==> config.mk <==
export PLATFORM = ihp-sg13g2
export DESIGN_NAME = clock_period_meter
export DESIGN_NICKNAME = d
export VERILOG_FILES = /design/src/rtl/clock_period_meter.sv
export SDC_FILE = /design/constraint.sdc
export NUM_CORES = 1
export LEC_CHECK = 0
export ABC_AREA = 1
export BUFFER_PORTS_ARGS = -buffer_cell sg13g2_buf_2
export CAP_MARGIN = 25
export CORE_MARGIN = 30
export CORE_UTILIZATION = 51
export CTS_CLUSTER_DIAMETER = 100
export CTS_CLUSTER_SIZE = 5
export DETAILED_ROUTE_END_ITERATION = 10
export MAX_ROUTING_LAYER = Metal4
export PLACE_DENSITY = 0.78
export SLEW_MARGIN = 10
export SYNTH_ARGS = -nofsm -noshare
export SYNTH_HDL_FRONTEND = slang
export SYNTH_SLANG_ARGS = --single-unit
==> constraint.sdc <==
create_clock -name clk -period 3.02 [get_ports clk]
set_input_delay 0.302 -clock clk [delete_from_list [all_inputs] [get_ports clk]]
set_output_delay 0.302 -clock clk [all_outputs]
set_load 0.005 [all_outputs]
==> src/rtl/clock_period_meter.sv <==
// Measures period and high time of clk_in in clk cycles.
// Runs continuously: each rise closes one measurement and opens the next.
module clock_period_meter #(
  parameter int CNT_W       = 33,
  parameter int SYNC_STAGES = 2
) (
  input  logic             clk,
  input  logic             rst,
  input  logic             enable,
  input  logic             clk_in,
  input  logic [CNT_W-1:0] timeout_limit,
  output logic [CNT_W-1:0] period,
  output logic [CNT_W-1:0] high_time,
  output logic             meas_valid,
  output logic             timeout,
  output logic             busy
);

  typedef enum logic [1:0] {
    IDLE      = 2'd0,
    WAIT_RISE = 2'd1,
    MEAS_HIGH = 2'd2,
    MEAS_LOW  = 2'd3
  } state_t;

  localparam logic [CNT_W-1:0] CNT_ONE = {{(CNT_W-1){1'b0}}, 1'b1};

  logic [SYNC_STAGES-1:0] sync_reg;
  logic [SYNC_STAGES-1:0] sync_next;
  logic                   prev_reg;

  state_t           state_reg, state_next;
  logic [CNT_W-1:0] cnt_reg, cnt_next;
  logic [CNT_W-1:0] high_tmp_reg, high_tmp_next;
  logic [CNT_W-1:0] period_reg, period_next;
  logic [CNT_W-1:0] high_time_reg, high_time_next;
  logic             meas_valid_reg, meas_valid_next;
  logic             timeout_reg, timeout_next;

  logic             sync_bit;
  logic             rise;
  logic             fall;
  logic [CNT_W-1:0] cnt_inc;
  logic             tmo_hit;

  genvar gi;
  generate
    for (gi = 0; gi < SYNC_STAGES; gi++) begin : g_sync
      if (gi == 0) begin : g_first
        assign sync_next[gi] = clk_in;
      end else begin : g_chain
        assign sync_next[gi] = sync_reg[gi-1];
      end
    end
  endgenerate

  always_ff @(posedge clk or posedge rst) begin
    if (rst) begin
      sync_reg <= '0;
      prev_reg <= 1'b0;
    end else begin
      sync_reg <= sync_next;
      prev_reg <= sync_reg[SYNC_STAGES-1];
    end
  end

  assign sync_bit = sync_reg[SYNC_STAGES-1];
  assign rise     = sync_bit & ~prev_reg;
  assign fall     = ~sync_bit & prev_reg;

  // Saturating increment so a stuck input never wraps back to small counts.
  assign cnt_inc = (&cnt_reg) ? cnt_reg : cnt_reg + CNT_ONE;
  assign tmo_hit = (timeout_limit != '0) && (cnt_reg >= timeout_limit);

  always_comb begin
    state_next      = state_reg;
    cnt_next        = cnt_reg;
    high_tmp_next   = high_tmp_reg;
    period_next     = period_reg;
    high_time_next  = high_time_reg;
    meas_valid_next = 1'b0;
    timeout_next    = timeout_reg;

    if (!enable) begin
      state_next = IDLE;
      cnt_next   = '0;
    end else begin
      case (state_reg)
        IDLE: begin
          cnt_next   = '0;
          state_next = WAIT_RISE;
        end
        WAIT_RISE: begin
          if (rise) begin
            cnt_next   = CNT_ONE;
            state_next = MEAS_HIGH;
          end else if (tmo_hit) begin
            timeout_next = 1'b1;
            cnt_next     = '0;
          end else begin
            cnt_next = cnt_inc;
          end
        end
        MEAS_HIGH: begin
          // The fall only snapshots cnt; cnt keeps running to the next rise.
          if (fall) begin
            high_tmp_next = cnt_reg;
            cnt_next      = cnt_inc;
            state_next    = MEAS_LOW;
          end else if (tmo_hit) begin
            timeout_next = 1'b1;
            cnt_next     = '0;
            state_next   = WAIT_RISE;
          end else begin
            cnt_next = cnt_inc;
          end
        end
        MEAS_LOW: begin
          if (rise) begin
            period_next     = cnt_reg;
            high_time_next  = high_tmp_reg;
            meas_valid_next = 1'b1;
            timeout_next    = 1'b0;
            cnt_next        = CNT_ONE;
            state_next      = MEAS_HIGH;
          end else if (tmo_hit) begin
            timeout_next = 1'b1;
            cnt_next     = '0;
            state_next   = WAIT_RISE;
          end else begin
            cnt_next = cnt_inc;
          end
        end
        default: begin
          state_next = IDLE;
          cnt_next   = '0;
        end
      endcase
    end
  end

  always_ff @(posedge clk or posedge rst) begin
    if (rst) begin
      state_reg      <= IDLE;
      cnt_reg        <= '0;
      high_tmp_reg   <= '0;
      period_reg     <= '0;
      high_time_reg  <= '0;
      meas_valid_reg <= 1'b0;
      timeout_reg    <= 1'b0;
    end else begin
      state_reg      <= state_next;
      cnt_reg        <= cnt_next;
      high_tmp_reg   <= high_tmp_next;
      period_reg     <= period_next;
      high_time_reg  <= high_time_next;
      meas_valid_reg <= meas_valid_next;
      timeout_reg    <= timeout_next;
    end
  end

  assign period     = period_reg;
  assign high_time  = high_time_reg;
  assign meas_valid = meas_valid_reg;
  assign timeout    = timeout_reg;
  assign busy       = (state_reg != IDLE);

endmodule

==> results of run 1 <==
-- per-layer routing --
metal	part of all wire	GRT usage
Metal4	0.029	0.00214
Metal2	0.56	0.187
Metal5	0	-
Metal3	0.41	0.106
-- path summary, 6_finish.rpt --
path,start,endpoint,slack (ns),cells after the start
max,cnt_reg[0],cnt_reg[26],0.33,14
max reg2reg,cnt_reg[0],cnt_reg[26],0.33,14
min reg2reg,sync_reg[0],sync_reg[1],0.19,0
min in group asynchronous,rst,period[4],0.38,3
max in group asynchronous,rst,high_time[22],1.89,6
min,clk_in,sync_reg[0],0.03,1
-- power breakdown --
part           total, mW  internal (mW)  switching (mW)
registers           3.65           3.43           0.229
clock network       2.24           1.58           0.659
logic              0.963          0.498           0.464
total               6.86           5.50            1.35
-- repair_timing --
action / 4_1_cts / 5_1_grt
setup endpoints to repair: 0 / 24
endpoints found under the hold margin: 0 / 0
setup buffers: 0 / 1
-- final cells by class --
type                            instances  share of cell area
Clock buffer                           49               0.105
Clock inverter                         11             0.00417
Inverter                               71              0.0269
Multi-Input combinational cell        409               0.289
Sequential cell                       139               0.474
Timing Repair Buffer                  170               0.101
-- metrics by stage --
step / hold WS (ns) / power (mW) / cells
floorplan: 0.184 / 4.09 / 648
detailed placement: 0.186 / 4.67 / 788
finish: 0.0277 / 6.86 / 849
global route: 0.00474 / 7.16 / 849
CTS: 0.0108 / 6.92 / 848
global placement: 0.184 / 4.61 / 788
-- worst max-delay path: stages, from the launching register on --
cell,delay (ns)
dfrbpq_1,0.21
nand3_1,0.18
nor2_2,0.13
nand4_1,0.15
nor3_2,0.14
nand4_1,0.26
nor3_2,0.18
nand4_1,0.30
nor3_2,0.17
nand4_1,0.18
nor2_2,0.12
nand3b_1,0.17
buf_4,0.15
buf_1,0.13
a21oi_2,0.08
-- cell usage in the layout (no fill, tap or decap), drive strengths merged, types with 11 or more instances in the layout --
cell type | Yosys | final
a22oi | 15 | 15
nor4 | 11 | 11
mux2 | 33 | 33
dfrbpq | 139 | 139
nor3 | 11 | 11
nor2 | 99 | 99
buf | 29 | 219
nand2 | 53 | 53
xnor2 | 22 | 22
inv | 71 | 82
o21ai | 18 | 18
a21oi | 108 | 108
-- kinds of logic (layout without fill, tap and decap cells) --
family / count (synthesis) / count (layout) / synth area share
flops: 139 / 139 / 0.583
buf+inv: 100 / 301 / 0.0621
compound gates: 141 / 141 / 0.126
mux: 33 / 33 / 0.0513
xor+xnor: 23 / 23 / 0.0286
simple gates: 212 / 212 / 0.149
==> flow_summary.json, run 1 <==
{
  "status": "complete, but fails checks",
  "violations": "fanout limit",
  "drive_gt1_frac": 0.231,
  "fin_tns_setup_ns": 0,
  "metal2_length_um": 13300,
  "hold_viol": 0,
  "synthFlopType": "dfrbpq_1",
  "area_growth_pct": 22.9,
  "grt_pass1_wl_um": 36900,
  "vias": 5209,
  "dpl_worst_slack_ns": 0.228,
  "vdd_drop_max_mv": 7.23,
  "final-setup-viol-count": 0,
  "synth_area_leaders": "dfrbpq_1, a21oi_1, nor2_1, mux2_1, a21oi_2",
  "register_area_um2": 6810,
  "io_pins": 106,
  "syn-num-nets": 685,
  "drt_wl_total_um": 23800,
  "clock_latency_ns": 0.37,
  "ant_nets": 0,
  "antenna_found_initial": 0,
  "clk_pin_slew_ns": 0.03,
  "post-dp-hpwl_um": 18400,
  "synthDistinctLibCells": 28,
  "first_pass_iters": 4,
  "rsz0062_at_grt": "false",
  "post_dp_cell_area_um2": 12800,
  "synth-seq-cells": 139,
  "maxCapViolations": 0,
  "nFillCells": 1054,
  "ctsHoldBuffers": 0,
  "ys_warn_count": 1,
  "post_drt_wl_per_cell_um": 28.0,
  "io_buffers": 105,
  "htreeDepth": 5,
  "path_max_fanout": 8,
  "drt_first_iter_violations": 290,
  "clockBufferDepth": 3,
  "synth.most_common_cell": "dfrbpq_1",
  "cts_tree": "done",
  "report.final.slew_viol_count": 0,
  "taps": 0,
  "drv_fanout": 1,
  "fp-row-count": 39,
  "slew_headroom": 0.852,
  "dieArea_um2": 44700,
  "die_y_um": 211,
  "metal4_length_um": 697,
  "cts.sinks": 139,
  "first_global_vias": 5418,
  "ys_seq_area_frac": 0.583,
  "via_per_inst": 6.14,
  "gr-usage-all-layers": 0.0989,
  "fmax_mhz": 372,
  "p_leak_nw": 600,
  "initial_core_util": 0.526,
  "syn_inst": 648,
  "cellPowerDensity_nw_per_um2": 478,
  "fin_crit_sh": 0.891,
  "tightest_slew_ns": 0.372,
  "grt_max_degree": 17,
  "nNetsFinal": 877,
  "cts_resized": 0,
  "startpoint_type": "flip-flop",
  "yosys-top-cells-count": "dfrbpq_1, nor2_1, a21oi_1, inv_1, nand2_1",
  "cts_buffers": 49,
  "worstPathRequired_ns": 3.25,
  "grt.overflow.total": 0,
  "final_cell_area_um2": 14400,
  "yosys.area.top_type": "dfrbpq_1",
  "syn_area_um2": 11700,
  "worst_slack_ns": 0.328,
  "utilization": 0.646,
  "crit_arrival_ns": 2.92,
  "fin_crit_ns": 2.69,
  "root_buffer": "buf_8",
  "antenna_cells": 0,
  "wl_metal3_um": 9760,
  "die_w_um": 211,
  "skew_ns": 0.00814,
  "cp-end-kind": "flip-flop",
  "hold_path.class": "input port to flip-flop",
  "multi_input_area_um2": 4140,
  "worstSetupPathType": "flip-flop to flip-flop",
  "synth_area_per_cell_um2": 18.0,
  "synth_top_area_frac": 0.583,
  "core-area_um2": 22200,
  "remaining_drc_errors": 0,
  "routabilityCongestion": 0.648
}
Power figures use the tool's default switching activity.
==> run 2: changes to the inputs <==
Clock period 3.02 ns to 2.2 ns, I/O delays scaled along.
==> run 2 against run 1 <==
Against the previous run: the flow finishes with violations (fanout limit, setup timing); register-to-register slack lost 0.36 ns; cell count is 2.5% higher; via count rose by 2.4%; power grew 38%.
==> flow_summary.json, run 2 (synthesis results as in run 1) <==
{
  "startpoint_type": "flip-flop",
  "dpl_worst_slack_ns": -0.0260,
  "hold_path_depth": 3,
  "vias": 5336,
  "max_stage_delay_ns": 0.19,
  "ant_nets": 0,
  "maxCapViolations": 0,
  "worstSetupStartpoint": "cnt_reg[0]",
  "fin_crit_ns": 2.23,
  "post_dp_cell_area_um2": 12900,
  "worstSetupPathType": "flip-flop to flip-flop",
  "grt.overflow.total": 0,
  "clock_latency_ns": 0.37,
  "r2r_slack_ns": -0.03,
  "place_inst": 798,
  "remaining_drc_errors": 0,
  "drt_wl_total_um": 24400,
  "die_y_um": 211,
  "r2r_end": "cnt_reg[27]",
  "drt_first_iter_violations": 280,
  "first_pass_iters": 4,
  "cts.sinks": 139,
  "report.final.slew_viol_count": 0,
  "hold_viol": 0,
  "grt_pass1_wl_um": 37300,
  "final-setup-viol-count": 17,
  "initial_core_util": 0.526,
  "antenna_cells": 0,
  "fp-row-count": 39,
  "path_max_fanout": 6,
  "cellPowerDensity_nw_per_um2": 646,
  "metal4_length_um": 717,
  "cp_num_cells": 14,
  "clk_pin_slew_ns": 0.03,
  "hold_path.class": "input port to flip-flop",
  "r2r_cells": 14,
  "mostFrequentLayoutCells": "dfrbpq_1, buf_2, nor2_1, inv_1, a21oi_1",
  "final_cell_area_um2": 14700,
  "cts_buffers": 49,
  "drive_gt1_frac": 0.247,
  "first_global_vias": 5505,
  "cp_top_family": "simple AND/OR/NAND/NOR gates",
  "cp-end-kind": "flip-flop",
  "die_w_um": 211,
  "worstPathRequired_ns": 2.44,
  "antenna_found_initial": 0,
  "worst_slack_ns": -0.0330,
  "routabilityCongestion": 0.646,
  "cpMostUsedCell": "nand4_1",
  "violations": "fanout limit, setup timing",
  "skew_ns": 0.0129,
  "fin_tns_setup_ns": -0.230,
  "crit_chain": "nand3_1, nor2_2, nand4_1, nor3_2, nand4_1, nor3_2, nand4_1, nor3_2, nand4_1, nor2_2, nand3b_1, buf_8, buf_4, a21oi_2",
  "tightest_slew_ns": 0.286,
  "dieArea_um2": 44700,
  "core-area_um2": 22200,
  "path_buf_inv": 2,
  "grt_max_degree": 17,
  "metal2_length_um": 13400,
  "rsz0062_at_grt": "true",
  "root_buffer": "buf_8",
  "clockBufferDepth": 3,
  "fin_crit_sh": 1.02,
  "slowest_stage": "dfrbpq_2",
  "r2r-start": "cnt_reg[0]",
  "vdd_drop_max_mv": 5.71,
  "slew_headroom": 0.886,
  "cts_tree": "done",
  "io_pins": 106,
  "final_common_cell": "dfrbpq_1",
  "fmax_mhz": 448,
  "area_growth_pct": 25.6,
  "drv_fanout": 1,
  "post_drt_wl_per_cell_um": 28.0,
  "wl_metal3_um": 10200,
  "p_leak_nw": 590,
  "taps": 0,
  "htreeDepth": 5,
  "topRoutingLayerUsed": "Metal4",
  "post-dp-hpwl_um": 18300,
  "fin_cells": 870,
  "nFillCells": 1026,
  "crit_arrival_ns": 2.47,
  "gr-usage-all-layers": 0.0986,
  "io_buffers": 105,
  "power_mw": 9.48,
  "nNetsFinal": 898,
  "endpoint": "cnt_reg[27]",
  "via_per_inst": 6.13,
  "hold_start": "enable",
  "status": "complete, but fails checks"
}
[run 2: final cells by class]
cell class / count / area (um^2) / area share
Clock buffer: 49 / 1500 / 0.103
Clock inverter: 11 / 59.9 / 0.00408
Inverter: 71 / 392 / 0.0267
Multi-Input combinational cell: 409 / 4160 / 0.283
Sequential cell: 139 / 6810 / 0.465
Timing Repair Buffer: 191 / 1740 / 0.118
[run 2: worst min path at each step]
stage	to	slack [ns]
detailed placement	sync_reg[1]	0.18
finish	state_reg[0]	0.08
CTS	state_reg[0]	0.07
global placement	sync_reg[1]	0.19
floorplan	sync_reg[1]	0.18
global route	state_reg[0]	0.07
[run 2: where the power goes]
part,switching (mW),internal (mW),total (mW)
logic,0.661,0.728,1.39
registers,0.314,4.70,5.02
clock network,0.901,2.17,3.07
total,1.88,7.60,9.48
[run 2: worst register-to-register path, delay by kind of cell (launching register included)]
kind | cells | stage delay [ns]
compound gates | 1 | 0.07
buf+inv | 2 | 0.24
flops | 1 | 0.19
simple gates | 11 | 1.60
[run 2: what timing repair did]
item,CTS,global route
hold endpoints to repair,1,0
gates cloned,0,0
pin swaps,0,8
setup endpoints to repair,15,33
hold buffers,1,0
resized for setup,0,22
setup buffers,1,10
[run 2: metal layers]
layer	track usage	vias up
Metal5	-	-
Metal1	-	2694
Metal4	0.000292	0
Metal2	0.184	2521
Metal3	0.109	121
[run 2: metrics by stage]
stage               utilization  hold WS, ns
finish                    0.660       0.0767
global placement          0.580        0.185
CTS                       0.652       0.0683
global route              0.660       0.0733
floorplan                     -        0.184
detailed placement        0.580        0.184
==> run 3: changes to the inputs <==
Settings changed: CORE_UTILIZATION 51 to 52, CTS_BUF_LIST set to sg13g2_buf_4 sg13g2_buf_8, PLACE_DENSITY 0.78 to 0.79, SETUP_SLACK_MARGIN set to 0.02, SLEW_MARGIN 10 to 20.
==> run 3 against run 2 <==
Against the previous run: the run ends with fanout limit unresolved; largest cell class unchanged; largest power group unchanged; non-clock buffer count is 6 higher; routed wire length is 1.8% lower; register-to-register slack better by 0.07 ns; design area is 1.6% lower; first-iteration DRC count is 20% lower.
==> flow_summary.json, run 3 (synthesis results as in run 1) <==
{
  "dieArea_um2": 44000,
  "remaining_drc_errors": 0,
  "post-dp-hpwl_um": 18200,
  "first_pass_iters": 4,
  "post_dp_cell_area_um2": 12900,
  "skew_ns": 0.00714,
  "htreeDepth": 5,
  "rsz0062_at_grt": "true",
  "io_pins": 106,
  "cp-end-kind": "flip-flop",
  "grt_use_metal4": 0.000784,
  "cts_tree": "done",
  "fin_cells": 876,
  "fp-row-count": 39,
  "grt_max_degree": 17,
  "metal3_usage": 0.107,
  "antenna_found_initial": 0,
  "area_growth_pct": 23.5,
  "ant_nets": 0,
  "drive_gt1_frac": 0.244,
  "via_per_inst": 5.97,
  "nFillCells": 1051,
  "drv_fanout": 1,
  "fin_crit_ns": 2.17,
  "post_drt_wl_per_cell_um": 27.3,
  "utilization": 0.655,
  "p_leak_nw": 580,
  "worstPathRequired_ns": 2.38,
  "multi_input_area_um2": 4150,
  "power_mw": 8.81,
  "clockBufferDepth": 3,
  "vias": 5230,
  "core-area_um2": 22000,
  "r2r_cells": 16,
  "register_area_um2": 6810,
  "die_w_um": 210,
  "worst_hold_slack_ns": 0.140,
  "report.final.slew_viol_count": 0,
  "place_inst": 799,
  "busiest_layer": "Metal2",
  "slew_headroom": 0.775,
  "r2r-start": "cnt_reg[0]",
  "vdd_drop_max_mv": 4.72,
  "routabilityCongestion": 0.646,
  "violations": "fanout limit",
  "gr-usage-all-layers": 0.0978,
  "hold_viol": 0,
  "tightest_slew_ns": 0.565,
  "grt_pass1_wl_um": 36500,
  "drt_wl_total_um": 23900,
  "antenna_cells": 0,
  "maxCapViolations": 0,
  "cts_buffers": 49,
  "clk_pin_slew_ns": 0.02,
  "io_buffers": 105,
  "drt_first_iter_violations": 223,
  "hold_path_depth": 3,
  "nNetsFinal": 904,
  "hold_path.class": "input port to flip-flop",
  "hold_start": "enable",
  "final-setup-viol-count": 0,
  "crit_arrival_ns": 2.34,
  "taps": 0,
  "clock_latency_ns": 0.30,
  "die_y_um": 210,
  "fin_crit_sh": 0.985,
  "path_max_fanout": 4,
  "first_global_vias": 5386,
  "final_cell_area_um2": 14400,
  "grt.overflow.total": 0,
  "fmax_mhz": 461,
  "initial_core_util": 0.531,
  "worstSetupPathType": "flip-flop to flip-flop",
  "holdPathEnd": "state_reg[0]",
  "r2r_slack_ns": 0.03,
  "status": "complete, but fails checks",
  "root_buffer": "buf_8",
  "metal2_usage": 0.184,
  "cts.sinks": 139,
  "startpoint_type": "flip-flop",
  "r2r_end": "cnt_reg[25]",
  "final_common_cell": "dfrbpq_1",
  "cellPowerDensity_nw_per_um2": 611,
  "mostFrequentLayoutCells": "dfrbpq_1, buf_2, nor2_1, inv_1, a21oi_1"
}
run 3: what timing repair did:
action,4_1_cts,5_1_grt
setup endpoints to repair,23,33
cloned,0,0
pin swaps,4,10
setup buffers,3,13
hold endpoints to repair,1,0
gates resized for setup,2,23
hold buffers,1,0
run 3: where the power goes:
part | internal, mW | switching (mW)
Clock | 1.64 | 0.812
Combinational | 0.709 | 0.633
Sequential | 4.70 | 0.310
run 3: worst max path at each step:
stage	startpoint	endpoint	slack, ns	depth (start not counted)
2_1_floorplan	cnt_reg[0]	cnt_reg[10]	-0.06	15
4_1_cts	cnt_reg[0]	cnt_reg[17]	0.02	14
3_3_place_gp	cnt_reg[0]	cnt_reg[11]	0.06	14
5_1_grt	cnt_reg[0]	cnt_reg[25]	-0.14	16
3_5_place_dp	cnt_reg[0]	cnt_reg[5]	-0.05	14
6_report	cnt_reg[0]	cnt_reg[25]	0.03	16
run 3: critical path: stages, from the launching register on:
cell      delay, ns
dfrbpq_2       0.20
nand3_1        0.13
nor2_2         0.10
nand4_1        0.14
nor3_2         0.11
nand4_1        0.16
nor3_2         0.14
nand4_1        0.18
nor3_2         0.12
buf_1          0.11
buf_1          0.09
inv_1          0.05
nor2_1         0.15
nand2_1        0.13
o21ai_1        0.11
nand2_1        0.08
a21oi_2        0.07
run 3: final cells by class:
cell class                      count  area share
Sequential cell                   139       0.472
Multi-Input combinational cell    409       0.288
Timing Repair Buffer              197       0.129
Clock buffer                       49      0.0801
Inverter                           71      0.0269
Clock inverter                     11     0.00415
run 3: layer usage:
metal | part of all wire | routed length, um
Metal2 | 0.55 | 13200
Metal3 | 0.42 | 9950
Metal4 | 0.032 | 772
Metal5 | 0 | 0
run 3: stage by stage:
stage	setup TNS (ns)	worst slack [ns]
after floorplan	-1.67	-0.0553
after global placement	0	0.0630
after detailed placement	-0.322	-0.0486
after CTS	0	0.0208
after global routing	-3.02	-0.138
final	0	0.0325
